Note: the PDK is modified. The flow below ran on ASAP7 with modified .lib files, in which the cells' delays, pin capacitances and power were randomly rescaled. The results are therefore not those of the original ASAP7. The other PDK files (.lef, .gds, wire RC) are unchanged.

--- src/rtl/dct_pkg.sv ---
// Shared types and helpers for the DCT block-fetch front end.
package dct_pkg;

   localparam int unsigned BLK       = 8;
   localparam int unsigned PIX_W_DEF = 12;

   typedef enum logic [2:0] {
      ST_IDLE,
      ST_FETCH,
      ST_WAIT,
      ST_OUT,
      ST_DONE
   } fetch_state_e;

   // Raster address of pixel (bx*8+col, by*8+r).
   function automatic int unsigned pix_addr(input int unsigned base,
                                            input int unsigned img_w,
                                            input int unsigned bx,
                                            input int unsigned by,
                                            input int unsigned col,
                                            input int unsigned r);
      return base + (by * BLK + r) * img_w + bx * BLK + col;
   endfunction

endpackage

--- src/rtl/dct_addr_gen.sv ---
// Row/column/block counters and the registered memory read address.
module dct_addr_gen
   import dct_pkg::*;
#(
   parameter int unsigned IMG_W     = 64,
   parameter int unsigned IMG_H     = 64,
   parameter int unsigned ADDR_W    = 15,
   parameter int unsigned BASE_ADDR = 2,
   parameter int unsigned BX_W      = 3,
   parameter int unsigned BY_W      = 3
)(
   input  logic              clk,
   input  logic              rst_n,
   input  logic              clear,
   input  logic              row_step,
   input  logic              advance,
   output logic [2:0]        row,
   output logic [2:0]        col_idx,
   output logic [BX_W-1:0]   blk_x,
   output logic [BY_W-1:0]   blk_y,
   output logic              img_last,
   output logic              row_last_c,
   output logic [ADDR_W-1:0] mem_addr
);

   localparam int unsigned BX_MAX = IMG_W / BLK - 1;
   localparam int unsigned BY_MAX = IMG_H / BLK - 1;

   logic [2:0]        col_nxt;
   logic [BX_W-1:0]   bx_nxt;
   logic [BY_W-1:0]   by_nxt;
   logic              col_wrap;
   logic              bx_wrap;
   logic              last_nxt;
   logic [ADDR_W-1:0] addr_row_nxt;
   logic [ADDR_W-1:0] addr_adv_nxt;

   assign row_last_c = (row == 3'd7);

   // Next column position with block wrap, and the addresses that go with it.
   always_comb begin
      col_wrap = (col_idx == 3'd7);
      bx_wrap  = col_wrap && (blk_x == BX_W'(BX_MAX));
      col_nxt  = col_idx + 3'd1;
      bx_nxt   = blk_x;
      by_nxt   = blk_y;
      if (col_wrap)
         bx_nxt = bx_wrap ? '0 : blk_x + BX_W'(1);
      if (bx_wrap)
         by_nxt = (blk_y == BY_W'(BY_MAX)) ? '0 : blk_y + BY_W'(1);
      last_nxt = (col_nxt == 3'd7) && (bx_nxt == BX_W'(BX_MAX)) &&
                 (by_nxt == BY_W'(BY_MAX));
      addr_row_nxt = ADDR_W'(pix_addr(BASE_ADDR, IMG_W, 32'(blk_x), 32'(blk_y),
                                      32'(col_idx), 32'(row + 3'd1)));
      addr_adv_nxt = ADDR_W'(pix_addr(BASE_ADDR, IMG_W, 32'(bx_nxt), 32'(by_nxt),
                                      32'(col_nxt), 32'd0));
   end

   always_ff @(posedge clk or negedge rst_n) begin
      if (!rst_n) begin
         row      <= '0;
         col_idx  <= '0;
         blk_x    <= '0;
         blk_y    <= '0;
         img_last <= 1'b0;
         mem_addr <= ADDR_W'(BASE_ADDR);
      end else if (clear) begin
         row      <= '0;
         col_idx  <= '0;
         blk_x    <= '0;
         blk_y    <= '0;
         img_last <= 1'b0;
         mem_addr <= ADDR_W'(BASE_ADDR);
      end else if (advance) begin
         row      <= '0;
         col_idx  <= col_nxt;
         blk_x    <= bx_nxt;
         blk_y    <= by_nxt;
         img_last <= last_nxt;
         mem_addr <= addr_adv_nxt;
      end else if (row_step) begin
         // Address stays on row 7 once the column has been fully presented.
         if (row_last_c) begin
            row <= '0;
         end else begin
            row      <= row + 3'd1;
            mem_addr <= addr_row_nxt;
         end
      end
   end

endmodule

--- src/rtl/dct_block_fetch.sv ---
// Streams a raster image from block memory as 8x8 blocks, one column per beat.
module dct_block_fetch
   import dct_pkg::*;
#(
   parameter int unsigned IMG_W       = 64,
   parameter int unsigned IMG_H       = 64,
   parameter int unsigned PIX_W       = PIX_W_DEF,
   parameter int unsigned ADDR_W      = 15,
   parameter int unsigned BASE_ADDR   = 2,
   parameter bit          LEVEL_SHIFT = 1'b1,
   localparam int unsigned BX_W = (IMG_W / BLK > 1) ? $clog2(IMG_W / BLK) : 1,
   localparam int unsigned BY_W = (IMG_H / BLK > 1) ? $clog2(IMG_H / BLK) : 1
)(
   input  logic                 clk,
   input  logic                 rst_n,
   input  logic                 start,
   output logic                 busy,
   output logic                 done,
   output logic [ADDR_W-1:0]    mem_addr,
   input  logic [PIX_W-1:0]     mem_dout,
   output logic                 col_valid,
   input  logic                 col_ready,
   output logic [8*PIX_W-1:0]   col_data,
   output logic [2:0]           col_idx,
   output logic [BX_W-1:0]      blk_x,
   output logic [BY_W-1:0]      blk_y,
   output logic                 img_last
);

   localparam logic [PIX_W-1:0] HALF = {1'b1, {(PIX_W-1){1'b0}}};

   fetch_state_e     state, state_nxt;
   logic             clear_en;
   logic             row_step_en;
   logic             advance_en;
   logic             row_last;
   logic [2:0]       row;
   logic             cap_en_q;
   logic [2:0]       cap_row_q;
   logic [PIX_W-1:0] pix_cap;

   dct_addr_gen #(
      .IMG_W     (IMG_W),
      .IMG_H     (IMG_H),
      .ADDR_W    (ADDR_W),
      .BASE_ADDR (BASE_ADDR),
      .BX_W      (BX_W),
      .BY_W      (BY_W)
   ) u_addr_gen (
      .clk        (clk),
      .rst_n      (rst_n),
      .clear      (clear_en),
      .row_step   (row_step_en),
      .advance    (advance_en),
      .row        (row),
      .col_idx    (col_idx),
      .blk_x      (blk_x),
      .blk_y      (blk_y),
      .img_last   (img_last),
      .row_last_c (row_last),
      .mem_addr   (mem_addr)
   );

   always_ff @(posedge clk or negedge rst_n) begin
      if (!rst_n)
         state <= ST_IDLE;
      else
         state <= state_nxt;
   end

   always_comb begin
      state_nxt   = state;
      clear_en    = 1'b0;
      row_step_en = 1'b0;
      advance_en  = 1'b0;
      case (state)
         ST_IDLE: begin
            if (start) begin
               clear_en  = 1'b1;
               state_nxt = ST_FETCH;
            end
         end
         ST_FETCH: begin
            row_step_en = 1'b1;
            if (row_last)
               state_nxt = ST_WAIT;
         end
         ST_WAIT: state_nxt = ST_OUT;
         ST_OUT: begin
            if (col_ready) begin
               advance_en = 1'b1;
               state_nxt  = img_last ? ST_DONE : ST_FETCH;
            end
         end
         ST_DONE: state_nxt = ST_IDLE;
         default: state_nxt = ST_IDLE;
      endcase
   end

   // Handshake and status flags follow the state being entered.
   always_ff @(posedge clk or negedge rst_n) begin
      if (!rst_n) begin
         busy      <= 1'b0;
         done      <= 1'b0;
         col_valid <= 1'b0;
      end else begin
         busy      <= (state_nxt == ST_FETCH) || (state_nxt == ST_WAIT) ||
                      (state_nxt == ST_OUT);
         done      <= (state_nxt == ST_DONE);
         col_valid <= (state_nxt == ST_OUT);
      end
   end

   // Read data for a row arrives one cycle after its address.
   assign pix_cap = LEVEL_SHIFT ? (mem_dout - HALF) : mem_dout;

   always_ff @(posedge clk or negedge rst_n) begin
      if (!rst_n) begin
         cap_en_q  <= 1'b0;
         cap_row_q <= '0;
         col_data  <= '0;
      end else begin
         cap_en_q  <= (state == ST_FETCH);
         cap_row_q <= row;
         if (cap_en_q)
            col_data[32'(cap_row_q) * PIX_W +: PIX_W] <= pix_cap;
      end
   end

endmodule

--- config.mk ---
export PLATFORM = asap7
export DESIGN_NAME = dct_block_fetch
export DESIGN_NICKNAME = d
export VERILOG_FILES = /design/src/rtl/dct_pkg.sv /design/src/rtl/dct_addr_gen.sv /design/src/rtl/dct_block_fetch.sv
export SDC_FILE = /design/constraint.sdc
export NUM_CORES = 1
export LEC_CHECK = 0
export BUFFER_PORTS_ARGS = -buffer_cell BUFx3_ASAP7_75t_R
export CELL_PAD_IN_SITES_DETAIL_PLACEMENT = 1
export CELL_PAD_IN_SITES_GLOBAL_PLACEMENT = 1
export CORE_MARGIN = 2
export CORE_UTILIZATION = 35
export CORNER = TC
export CTS_CLUSTER_SIZE = 10
export DETAILED_ROUTE_END_ITERATION = 8
export GPL_TIMING_DRIVEN = 0
export PLACE_DENSITY = 0.71
export SYNTH_ARGS = -nofsm -noshare
export SYNTH_HDL_FRONTEND = slang
export SYNTH_HIERARCHICAL = 1
export SYNTH_MINIMUM_KEEP_SIZE = 0
export SYNTH_SLANG_ARGS = --single-unit
export TC_NLDM_LIB_FILES = /design/modified/asap7sc7p5t_AO_RVT_TT_nldm_211120.lib /design/modified/asap7sc7p5t_INVBUF_RVT_TT_nldm_220122.lib /design/modified/asap7sc7p5t_OA_RVT_TT_nldm_211120.lib /design/modified/asap7sc7p5t_SIMPLE_RVT_TT_nldm_211120.lib /design/modified/asap7sc7p5t_SEQ_RVT_TT_nldm_220123.lib
--- constraint.sdc ---
# times in ps, capacitances in fF
create_clock -name clk -period 650 [get_ports clk]
set_input_delay 65 -clock clk [delete_from_list [all_inputs] [get_ports clk]]
set_output_delay 65 -clock clk [all_outputs]
set_load 2 [all_outputs]
--- asap7_excerpts/config.mk ---
# From asap7/config.mk (excerpt)
# The design's config.mk overrides what is set with ?=.
export DONT_USE_CELLS          = *x1p*_ASAP7* *xp*_ASAP7*
export DONT_USE_CELLS          += SDF* ICG*
export MIN_ROUTING_LAYER       ?= M2
export MIN_CLK_ROUTING_LAYER   ?= M4
export MAX_ROUTING_LAYER       ?= M7
--- asap7_excerpts/tech.lef ---
# From asap7/lef/asap7_tech_1x_201209.lef (excerpt)
LAYER M1
  TYPE ROUTING ;
  DIRECTION VERTICAL ;
  PITCH 0.036 ;
  WIDTH 0.018 ;
END M1
LAYER M2
  TYPE ROUTING ;
  DIRECTION HORIZONTAL ;
  WIDTH 0.018 ;
  PITCH 0.045 0.036 ;
END M2
LAYER M3
  TYPE ROUTING ;
  DIRECTION VERTICAL ;
  PITCH 0.036 ;
  WIDTH 0.018 ;
END M3
LAYER M4
  TYPE ROUTING ;
  DIRECTION HORIZONTAL ;
  PITCH 0.048 ;
  WIDTH 0.024 ;
END M4
LAYER M5
  TYPE ROUTING ;
  DIRECTION VERTICAL ;
  PITCH 0.048 ;
  WIDTH 0.024 ;
END M5
LAYER M6
  TYPE ROUTING ;
  DIRECTION HORIZONTAL ;
  PITCH 0.064 ;
  WIDTH 0.032 ;
END M6
LAYER M7
  TYPE ROUTING ;
  DIRECTION VERTICAL ;
  PITCH 0.064 ;
  WIDTH 0.032 ;
  TYPE ROUTING ;
  DIRECTION VERTICAL ;
END M7
# From asap7/lef/asap7sc7p5t_28_R_1x_220121a.lef (excerpt)
SITE asap7sc7p5t
  CLASS CORE ;
  SIZE 0.054 BY 0.270 ;
END asap7sc7p5t
--- asap7_excerpts/setRC.tcl ---
# From asap7/setRC.tcl (excerpt)
# Resistance in kohm and capacitance in fF, per um of wire. Final timing uses extracted values instead.
set_layer_rc -layer M2 -resistance 4.62311E-02 -capacitance 1.84542E-01
set_layer_rc -layer M3 -resistance 3.63251E-02 -capacitance 1.53955E-01
set_layer_rc -layer M4 -resistance 2.03083E-02 -capacitance 1.89434E-01
set_layer_rc -layer M5 -resistance 1.93005E-02 -capacitance 1.71593E-01
set_layer_rc -layer M6 -resistance 1.18619E-02 -capacitance 1.76146E-01
set_layer_rc -layer M7 -resistance 1.25311E-02 -capacitance 1.47030E-01
set_wire_rc -signal -resistance 3.23151E-02 -capacitance 1.73323E-01
set_wire_rc -clock -resistance 5.13971E-02 -capacitance 1.44549E-01
--- asap7_excerpts/modified/cells.lib ---
/* Modified .lib (not the original ASAP7 values) */
/* An excerpt, not the whole library; the values are the modified ones that the flow read. It holds,
   for a selection of cell families, the type with the most instances after synthesis. Some cells of
   the worst setup path after layout are included. Some of that path's arcs have their delay table,
   with only the index points near the path's slews and loads. Of an arc's conditions, only those
   that set its delay on the path are kept. Further tables are examples, with their first few index
   points only. All files have the units and conditions of the first. Everything else is left out.
   */
/* /design/modified/asap7sc7p5t_AO_RVT_TT_nldm_211120.lib (modified) */
library (asap7sc7p5t_AO_RVT_TT_nldm_211120) {
  delay_model : table_lookup;
  capacitive_load_unit (1,ff);
  leakage_power_unit : "1pW";
  time_unit : "1ps";
  voltage_unit : "1V";
  input_threshold_pct_fall : 50;
  input_threshold_pct_rise : 50;
  nom_voltage : 0.7;
  output_threshold_pct_fall : 50;
  output_threshold_pct_rise : 50;
  slew_lower_threshold_pct_fall : 10;
  slew_lower_threshold_pct_rise : 10;
  slew_upper_threshold_pct_fall : 90;
  slew_upper_threshold_pct_rise : 90;
  lu_table_template (delay_template_7x7_x1) {
    variable_1 : input_net_transition;
    variable_2 : total_output_net_capacitance;
  }
  cell (AO21x1_ASAP7_75t_R) {
    area : 0.08748;
    leakage_power () {
      value : 71.5865;
    }
    pin (Y) {
      direction : output;
      function : "(A1 * A2) + (B)";
      timing () {
        related_pin : "B";
        timing_sense : positive_unate;
        timing_type : combinational;
        when : "(!A1 * A2)";
        cell_rise (delay_template_7x7_x1) {
          index_1 ("40, 80");
          index_2 ("0.72, 1.44, 2.88");
          values ( \
            "26.9292, 30.6769, 37.7304", \
            "33.6301, 37.471, 44.4786" \
          );
        }
      }
    }
    pin (A1) {
      direction : input;
      capacitance : 0.378097;
    }
    pin (A2) {
      direction : input;
      capacitance : 0.387614;
    }
    pin (B) {
      direction : input;
      capacitance : 0.388101;
    }
  }
}
/* /design/modified/asap7sc7p5t_INVBUF_RVT_TT_nldm_220122.lib (modified) */
library (asap7sc7p5t_INVBUF_RVT_TT_nldm_211120) {
  lu_table_template (delay_template_7x7_x1) {
    variable_1 : input_net_transition;
    variable_2 : total_output_net_capacitance;
  }
  power_lut_template (power_template_7x7_x1) {
    variable_1 : input_transition_time;
    variable_2 : total_output_net_capacitance;
  }
  cell (BUFx2_ASAP7_75t_R) {
    area : 0.0729;
    leakage_power () {
      value : 80.4913;
    }
    pin (Y) {
      direction : output;
      function : "A";
      timing () {
        related_pin : "A";
        timing_sense : positive_unate;
        timing_type : combinational;
        cell_fall (delay_template_7x7_x1) {
          index_1 ("40, 80");
          index_2 ("2.88, 5.76, 11.52, 23.04");
          values ( \
            "34.7585, 40.2539, 50.3603, 69.8877", \
            "44.2465, 50.0248, 60.2403, 79.937" \
          );
        }
      }
      internal_power () {
        related_pin : "A";
        rise_power (power_template_7x7_x1) {
          index_1 ("5, 10, 20");
          index_2 ("1.44, 2.88");
          values ( \
            "0.272855, 0.285903", \
            "0.267132, 0.279097", \
            "0.255221, 0.262859" \
          );
        }
      }
    }
    pin (A) {
      direction : input;
      capacitance : 0.528936;
    }
  }
  cell (INVx1_ASAP7_75t_R) {
    area : 0.04374;
    leakage_power () {
      value : 36.8343;
    }
    pin (Y) {
      direction : output;
      function : "!A";
      timing () {
        related_pin : "A";
        timing_sense : negative_unate;
        timing_type : combinational;
        cell_rise (delay_template_7x7_x1) {
          index_1 ("40, 80, 160");
          index_2 ("0.72, 1.44");
          values ( \
            "24.6331, 32.4968", \
            "33.1016, 44.1536", \
            "44.8474, 60.1384" \
          );
        }
      }
      internal_power () {
        related_pin : "A";
        rise_power (power_template_7x7_x1) {
          index_1 ("5, 10, 20");
          index_2 ("0.72, 1.44");
          values ( \
            "0.177501, 0.182145", \
            "0.169706, 0.174087", \
            "0.166973, 0.169743" \
          );
        }
      }
    }
    pin (A) {
      direction : input;
      capacitance : 0.458747;
    }
  }
}
/* /design/modified/asap7sc7p5t_OA_RVT_TT_nldm_211120.lib (modified) */
library (asap7sc7p5t_OA_RVT_TT_nldm_211120) {
  lu_table_template (delay_template_7x7_x1) {
    variable_1 : input_net_transition;
    variable_2 : total_output_net_capacitance;
  }
  cell (OA21x2_ASAP7_75t_R) {
    area : 0.10206;
    leakage_power () {
      value : 120.919;
    }
    pin (Y) {
      direction : output;
      function : "(A1 * B) + (A2 * B)";
    }
    pin (A1) {
      direction : input;
      capacitance : 0.460388;
    }
    pin (A2) {
      direction : input;
      capacitance : 0.48546;
    }
    pin (B) {
      direction : input;
      capacitance : 0.475303;
    }
  }
  cell (OAI22x1_ASAP7_75t_R) {
    area : 0.1458;
    pin (Y) {
      direction : output;
      function : "(!A1 * !A2) + (!B1 * !B2)";
      timing () {
        related_pin : "B1";
        timing_sense : negative_unate;
        timing_type : combinational;
        when : "(A1 * A2 * !B2)";
        cell_rise (delay_template_7x7_x1) {
          index_1 ("5, 10, 20");
          index_2 ("0.72, 1.44, 2.88");
          values ( \
            "16.6577, 20.5459, 28.2519", \
            "18.4917, 22.39, 30.1362", \
            "22.0181, 26.0066, 33.7967" \
          );
        }
      }
    }
    pin (A1) {
      direction : input;
      capacitance : 0.888324;
    }
    pin (A2) {
      direction : input;
      capacitance : 1.00281;
    }
    pin (B1) {
      direction : input;
      capacitance : 0.812361;
    }
    pin (B2) {
      direction : input;
      capacitance : 0.931086;
    }
  }
}
/* /design/modified/asap7sc7p5t_SIMPLE_RVT_TT_nldm_211120.lib (modified) */
library (asap7sc7p5t_SIMPLE_RVT_TT_nldm_211120) {
  lu_table_template (delay_template_7x7_x1) {
    variable_1 : input_net_transition;
    variable_2 : total_output_net_capacitance;
  }
  cell (AND2x2_ASAP7_75t_R) {
    area : 0.08748;
    pin (Y) {
      direction : output;
      function : "(A * B)";
      timing () {
        related_pin : "B";
        timing_sense : positive_unate;
        timing_type : combinational;
        cell_rise (delay_template_7x7_x1) {
          index_1 ("20, 40");
          index_2 ("1.44, 2.88, 5.76");
          values ( \
            "20.4766, 23.5186, 28.8643", \
            "24.8078, 27.9241, 33.3314" \
          );
        }
      }
    }
    pin (A) {
      direction : input;
      capacitance : 0.357661;
    }
    pin (B) {
      direction : input;
      capacitance : 0.389478;
    }
  }
  cell (AND4x1_ASAP7_75t_R) {
    area : 0.10206;
    leakage_power () {
      value : 60.8043;
    }
    pin (Y) {
      direction : output;
      function : "(A * B * C * D)";
    }
    pin (A) {
      direction : input;
      capacitance : 0.440019;
    }
    pin (B) {
      direction : input;
      capacitance : 0.408866;
    }
    pin (C) {
      direction : input;
      capacitance : 0.406485;
    }
    pin (D) {
      direction : input;
      capacitance : 0.420156;
    }
  }
  cell (NAND2x1_ASAP7_75t_R) {
    area : 0.08748;
    leakage_power () {
      value : 61.1278;
    }
    pin (Y) {
      direction : output;
      function : "(!A) + (!B)";
      timing () {
        related_pin : "A";
        timing_sense : negative_unate;
        timing_type : combinational;
        cell_rise (delay_template_7x7_x1) {
          index_1 ("5, 10");
          index_2 ("0.72, 1.44");
          values ( \
            "9.33939, 12.0072", \
            "10.8833, 13.6386" \
          );
        }
      }
    }
    pin (A) {
      direction : input;
      capacitance : 0.693128;
    }
    pin (B) {
      direction : input;
      capacitance : 0.693232;
    }
  }
  cell (NOR2x1_ASAP7_75t_R) {
    area : 0.08748;
    leakage_power () {
      value : 64.009;
    }
    pin (Y) {
      direction : output;
      function : "(!A * !B)";
      timing () {
        related_pin : "A";
        timing_sense : negative_unate;
        timing_type : combinational;
        cell_rise (delay_template_7x7_x1) {
          index_1 ("5, 10, 20");
          index_2 ("0.72, 1.44");
          values ( \
            "9.97086, 12.985", \
            "11.5862, 14.6242", \
            "14.151, 17.5314" \
          );
        }
      }
    }
    pin (A) {
      direction : input;
      capacitance : 0.670911;
    }
    pin (B) {
      direction : input;
      capacitance : 0.681511;
    }
  }
  cell (OR4x1_ASAP7_75t_R) {
    area : 0.10206;
    leakage_power () {
      value : 47.0783;
    }
    pin (Y) {
      direction : output;
      function : "(A) + (B) + (C) + (D)";
      timing () {
        related_pin : "B";
        timing_sense : positive_unate;
        timing_type : combinational;
        cell_fall (delay_template_7x7_x1) {
          index_1 ("20, 40");
          index_2 ("0.72, 1.44");
          values ( \
            "40.1638, 44.5165", \
            "45.1293, 49.4673" \
          );
        }
      }
    }
    pin (A) {
      direction : input;
      capacitance : 0.465016;
    }
    pin (B) {
      direction : input;
      capacitance : 0.430447;
    }
    pin (C) {
      direction : input;
      capacitance : 0.427266;
    }
    pin (D) {
      direction : input;
      capacitance : 0.442441;
    }
  }
  cell (TIEHIx1_ASAP7_75t_R) {
    area : 0.04374;
    leakage_power () {
      value : 0.482258;
    }
    pin (H) {
      direction : output;
      function : "1";
    }
  }
  cell (XNOR2x2_ASAP7_75t_R) {
    area : 0.16038;
    leakage_power () {
      value : 165.576;
    }
    pin (Y) {
      direction : output;
      function : "(A * B) + (!A * !B)";
      timing () {
        related_pin : "A";
        timing_sense : positive_unate;
        timing_type : combinational;
        when : "B";
        cell_rise (delay_template_7x7_x1) {
          index_1 ("5, 10, 20");
          index_2 ("1.44, 2.88");
          values ( \
            "28.377, 33.166", \
            "29.8732, 34.6616", \
            "32.7864, 37.559" \
          );
        }
      }
    }
    pin (A) {
      direction : input;
      capacitance : 0.826757;
    }
    pin (B) {
      direction : input;
      capacitance : 0.799296;
    }
  }
}
/* /design/modified/asap7sc7p5t_SEQ_RVT_TT_nldm_220123.lib (modified) */
library (asap7sc7p5t_SEQ_RVT_TT_nldm_220123) {
  lu_table_template (delay_template_7x7) {
    variable_1 : input_net_transition;
    variable_2 : total_output_net_capacitance;
  }
  power_lut_template (passive_power_template_7x1) {
    variable_1 : input_transition_time;
  }
  cell (DFFASRHQNx1_ASAP7_75t_R) {
    area : 0.37908;
    leakage_power () {
      value : 155.82;
    }
    pin (QN) {
      direction : output;
      function : "IQN";
      timing () {
        related_pin : "CLK";
        timing_sense : non_unate;
        timing_type : rising_edge;
        cell_fall (delay_template_7x7) {
          index_1 ("10, 20, 40");
          index_2 ("0.72, 1.44, 2.88, 5.76");
          values ( \
            "84.8236, 93.9769, 108.244, 129.328", \
            "90.0948, 99.2505, 113.521, 134.608", \
            "98.9778, 108.145, 122.419, 143.513" \
          );
        }
      }
    }
    pin (CLK) {
      direction : input;
      capacitance : 0.388835;
      internal_power () {
        when : "(!D * !RESETN * !SETN * !QN)";
        rise_power (passive_power_template_7x1) {
          index_1 ("5, 10");
          values ( \
            "0.349788, 0.345981" \
          );
        }
      }
    }
    pin (D) {
      direction : input;
      capacitance : 0.47181;
    }
    pin (RESETN) {
      direction : input;
      capacitance : 0.621424;
    }
    pin (SETN) {
      direction : input;
      capacitance : 0.906738;
    }
    ff (IQN,IQNN) {
      clear : "!SETN";
      clocked_on : "CLK";
      next_state : "!D";
      preset : "!RESETN";
    }
  }
}
(results with the modified .lib)
* Cells and area after synthesis, for the excerpt's cell types
** Instances and area
- INVx1 :: count 140, total area 6.124 µm²
- DFFASRHQNx1 :: count 131, total area 49.659 µm²
- BUFx2 :: count 100, total area 7.290 µm²
- AO21x1 :: count 62, total area 5.424 µm²
- OA21x2 :: count 39, total area 3.980 µm²
- OR4x1 :: count 33, total area 3.368 µm²
- AND4x1 :: count 31, total area 3.164 µm²
- AND2x2 :: count 25, total area 2.187 µm²
- XNOR2x2 :: count 12, total area 1.925 µm²
- NOR2x1 :: count 6, total area 0.525 µm²
- NAND2x1 :: count 3, total area 0.262 µm²
- OAI22x1 :: count 2, total area 0.292 µm²
- TIEHIx1 :: count 2, total area 0.087 µm²
- other types (20) :: count 142, total area 15.207 µm²
- total :: count 728, total area 99.494 µm²

* Worst setup path after layout, arc by arc
Loads are pin plus wire capacitance. Wire resistance can move a delay away from a plain table lookup.
** Start of the path
- Path kind :: register to register
- Clock arrival at the launching flip-flop :: 88.4 ps
** Arcs
- DFFASRHQNx1 :: arc CLK to QN, edge in and out rise to fall, wire delay to the input 0.0 ps, input slew 16.2 ps, load 1.89 fF, cell delay 101.6 ps, output arrival 190.0 ps
- INVx1 :: arc A to Y, edge in and out fall to rise, wire delay to the input 0.2 ps, input slew 49.7 ps, load 1.41 fF, cell delay 34.9 ps, output arrival 225.1 ps
- AND2x2 :: arc B to Y, edge in and out rise to rise, wire delay to the input 0.1 ps, input slew 39.6 ps, load 1.51 fF, cell delay 24.8 ps, output arrival 250.1 ps
- AND3x1 :: arc C to Y, edge in and out rise to rise, wire delay to the input 0.1 ps, input slew 11.3 ps, load 0.64 fF, cell delay 20.5 ps, output arrival 270.6 ps
- BUFx2 :: arc A to Y, edge in and out rise to rise, wire delay to the input 0.1 ps, input slew 10.6 ps, load 6.78 fF, cell delay 31.0 ps, output arrival 301.7 ps
- INVx1 :: arc A to Y, edge in and out rise to fall, wire delay to the input 2.0 ps, input slew 37.1 ps, load 2.70 fF, cell delay 35.8 ps, output arrival 339.4 ps
- BUFx2 :: arc A to Y, edge in and out fall to fall, wire delay to the input 0.1 ps, input slew 41.8 ps, load 6.52 fF, cell delay 41.8 ps, output arrival 381.3 ps
- OR4x1 :: arc B to Y, edge in and out fall to fall, wire delay to the input 0.4 ps, input slew 28.9 ps, load 0.89 fF, cell delay 43.4 ps, output arrival 425.1 ps
- OAI22x1 :: arc B1 to Y, edge in and out fall to rise, wire delay to the input 0.1 ps, input slew 16.2 ps, load 0.52 fF, cell delay 19.6 ps, output arrival 444.8 ps
- AO21x1 :: arc B to Y, edge in and out rise to rise, wire delay to the input 0.0 ps, input slew 44.7 ps, load 0.65 fF, cell delay 27.4 ps, output arrival 472.2 ps
- BUFx2 :: arc A to Y, edge in and out rise to rise, wire delay to the input 0.0 ps, input slew 12.3 ps, load 0.53 fF, cell delay 18.3 ps, output arrival 490.5 ps
** At the end point
- Data arrival time :: 490.6 ps
- Required time :: 709.5 ps
- Path slack :: 218.9 ps

(results with the modified .lib)
==> summary.txt <==
=================================================================================
Yosys synthesis warning count ......................................           33
Antenna diode count ................................................            0
Maxcap violations ..................................................            0
Worst reg-to-reg setup slack .......................................       219 ps
Final weighted congestion in routability-driven placement ..........        0.540
Pwr dens ........................................................... 14,000 nW/um^2
Die Y ..............................................................      20.9 um
End of the worst register-to-register path ......................... u_addr_gen/mem_addr[6]
HPWL after detailed placement ......................................      2050 um
Final-report hold violation count ..................................            0
Worst r2r src ......................................................     state[0]
Sort of element at the start of the critical path ..................    flip-flop
Clock buffers created by TritonCTS .................................           17
Tightest hold margin ...............................................      9.94 ps
Final period utilization ...........................................        66.3%
Proportion of power drawn by the clock network .....................        21.3%
Avg Vias per Cell ..................................................         6.53
Crit. End Element ..................................................    flip-flop
Number of failing setup endpoints in the final timing report .......            0
Number of distinct library cells after synthesis ...................           33
Status ............................................................. complete, no violations
Minimum clock period after layout ..................................       431 ps
Worst Path Class, Setup ............................................   reg -> reg
Die ar. ............................................................     435 um^2
Top-Level Pins .....................................................          140
Post-layout net count ..............................................        1,039
Crit path DAT ......................................................       491 ps
Cell area after synthesis ..........................................    99.5 um^2
Sink Count .........................................................          131
Switching power share of the total .................................        26.1%
Worst Max-Slew Pin Slew ............................................       102 ps
Min-delay worst type ...............................................  in -> async
FF+latch count, synth ..............................................          131
CTS clock-pin slew for the worst setup and hold paths ..............        16 ps
Clock Skews ........................................................      5.83 ps
Worst Path Max Fanout ..............................................           10
Drt total wl .......................................................      2710 um
Clock latency of the later-clocked register in the worst-skew pair .        89 ps
Floorplan core area ................................................     277 um^2
Ratio of cells with drive above 1 in the final layout ..............        38.1%
Synthesized netlist cell count .....................................          728
Area overhead of the layout relative to synthesis ..................        29.2%
Final routed DRC violation total ...................................            0
Number of cells upsized or downsized after cts .....................            0
Routed length per instance .........................................      2.34 um
# rows .............................................................           61
Vias after detailed routing ........................................        7,567
Worst IR drop on VDD ...............................................      3420 uV
WL M4 ..............................................................       269 um
Sequential area share after synthesis ..............................        49.9%
Overall Global Routing Usage .......................................        7.52%
Root cell of the clock tree ........................................        BUFx4
Post-route ant nets ................................................            0
Switching pwr ......................................................     0.468 mW
Internal power .....................................................      1.33 mW
Count of input and output buffers ..................................          137
CP startpoint ......................................................     state[0]
Headroom to the max-slew limit .....................................        68.0%
Via count of the first global-routing pass .........................        6,911
Setup repair after global routing missed its margin ................        false
Post CTS Setup Buffer Count ........................................            0
Worst Reg2Reg Path Length in Cells .................................           10
Maximum number of pins on one net before global-route repair .......           38
Total negative slack ...............................................         0 ps
CTS tree ...........................................................         done
M2 routed wirelength after detailed routing ........................      1040 um
Global-route wire length before repair .............................      4080 um
Post-synthesis area per instance ...................................   0.137 um^2
Data required time at the worst endpoint ...........................       710 ps
Die Wd .............................................................      20.9 um
Hold-fix buffers at CTS ............................................            5
M3 Wirelength ......................................................      1320 um
GRT Residual Overflow ..............................................            0
Worst-case clock buffer depth ......................................            2
Max-slew violation total from the final report .....................            0
DRT iter0 DRCs .....................................................          181
Count of H-tree levels built during CTS ............................            4
Initial cell density of the core ...................................        36.0%
Drt first pass iters ...............................................            4
Max Clock Freq .....................................................     2320 MHz
Setup crit end ..................................................... u_addr_gen/mem_addr[6]
Sequential cell fraction of total power ............................        28.8%
Combinational fraction of design power .............................        49.9%
Count of filler cells inserted in the layout .......................        1,846
Static leakage .....................................................      58.3 nW
=================================================================================
==> how the worst min path moves through the flow <==
stage / endpoint / slack [ps] / cells past startpoint
2_1_floorplan: u_addr_gen/mem_addr[1] / 23 / 0
3_3_place_gp: col_data[34] / 84 / 1
3_5_place_dp: col_data[58] / 63 / 1
4_1_cts: state[0] / 3 / 3
5_1_grt: col_data[56] / 5 / 4
6_report: col_data[56] / 10 / 4
==> power groups by stage <==
stage | registers [mW] | clock network (mW) | logic [mW]
after floorplan | 0.518 | 0 | 0.614
after global placement | 0.523 | 0 | 0.893
after detailed placement | 0.524 | 0 | 0.901
after CTS | 0.518 | 0.385 | 0.904
after global routing | 0.522 | 0.394 | 0.938
final | 0.517 | 0.382 | 0.894
==> through the flow <==
| stage | setup slack (ps) | cells | utilization [%] | instance area, um^2 | power, mW |
|---|---|---|---|---|---|
| global route | 199 | 1158 | 46.5 | 129 | 1.85 |
| CTS | 219 | 1157 | 46.4 | 128 | 1.81 |
| finish | 219 | 1158 | 46.5 | 129 | 1.79 |
| floorplan | 268 | 858 | - | 105 | 1.13 |
| global placement | 222 | 1117 | 43.6 | 121 | 1.42 |
| detailed placement | 227 | 1120 | 44.0 | 122 | 1.42 |
==> synth_stat cells <==
library cell	count	area, um^2
OR4x1	33	3.37
TIELOx1	1	0.0437
DFFASRHQNx1	131	49.7
BUFx4f	2	0.233
BUFx3	17	1.49
OA21x2	39	3.98
AOI21x1	8	0.933
XNOR2x2	12	1.92
AO211x2	1	0.233
OAI21x1	8	0.933
OR2x2	8	0.700
NAND2x1	3	0.262
BUFx6f	4	0.583
OR5x1	15	1.75
AO32x1	12	1.40
AND5x1	18	2.10
BUFx2	100	7.29
AO221x1	1	0.146
AND2x2	25	2.19
OA31x2	2	0.437
AND4x1	31	3.16
NOR2x1	6	0.525
AO21x1	62	5.42
AND3x1	20	1.75
OAI22x1	2	0.292
INVx1	140	6.12
INVx2	3	0.175
OR3x1	15	1.31
INVx4	1	0.0875
OA211x2	3	0.350
AO31x2	1	0.233
TIEHIx1	2	0.0875
NAND3x1	2	0.321
==> worst max-delay path, cell delays in order, from the launching register on <==
cell         delay, ps
DFFASRHQNx1        102
INVx1               35
AND2x2              25
AND3x1              20
BUFx2               31
INVx1               36
BUFx2               42
OR4x1               43
OAI22x1             20
AO21x1              27
BUFx2               18
==> layer usage <==
metal	vias up	global-route usage (%)	part of all wire [%]
M7	-	0	0
M4	84	2.77	9.9
M2	4266	16.9	38
M6	0	0	0.15
M3	394	15.2	49
M5	3	1.83	2.8
M1	2820	-	-
==> final cells by class <==
| type | count | area (um^2) | area share [%] |
|---|---|---|---|
| sequential | 131 | 49.7 | 38.6 |
| multi-input combinational | 327 | 33.7 | 26.2 |
| timing repair buffer | 146 | 13.4 | 10.4 |
| buffer | 123 | 9.59 | 7.47 |
| inverter | 144 | 6.39 | 4.97 |
| tie | 133 | 5.82 | 4.53 |
| clock buffer | 26 | 5.61 | 4.37 |
| tap | 122 | 3.56 | 2.77 |
| clock inverter | 6 | 0.758 | 0.590 |
==> cell families (layout without fill, tap and decap cells) <==
| kind of cell | after synthesis | count (layout) | share of synthesized area (%) |
|---|---|---|---|
| flops | 131 | 131 | 49.9 |
| other cells | 3 | 133 | 0.132 |
| simple gates | 176 | 176 | 17.5 |
| compound gates | 139 | 139 | 14.4 |
| buf+inv | 267 | 445 | 16.1 |
| xor+xnor | 12 | 12 | 1.93 |
==> cells in the final DEF, fill, tap and decap left out, types with 3 or more instances in the layout <==
cell and instances:
OR5x1 15, OR4x1 33, DFFASRHQNx1 131, BUFx6f 8
OA211x2 3, OA21x2 39, XNOR2x2 12, INVx1 141
AND4x1 31, INVx2 3, OR3x1 15, NAND2x1 3
BUFx3 153, AND5x1 18, INVx5 3, OR2x2 8
AND3x1 20, BUFx24 3, TIEHIx1 131, OAI21x1 8
NOR2x1 6, AND2x2 25, AO21x1 62, AO32x1 12
AOI21x1 8, BUFx10 16, BUFx16f 3, BUFx2 106
==> sequential cells by signal, indices dropped and copies added, names as in the netlist <==
signal and count:
busy 1, cap_en_q 1, cap_row_q 3, col_data 96, col_valid 1, done 1, state 2, u_addr_gen/blk_x 3
u_addr_gen/blk_y 3, u_addr_gen/col_idx 3, u_addr_gen/img_last 1, u_addr_gen/mem_addr 13, u_addr_gen/row 3
(Power assumes the default switching activity.)
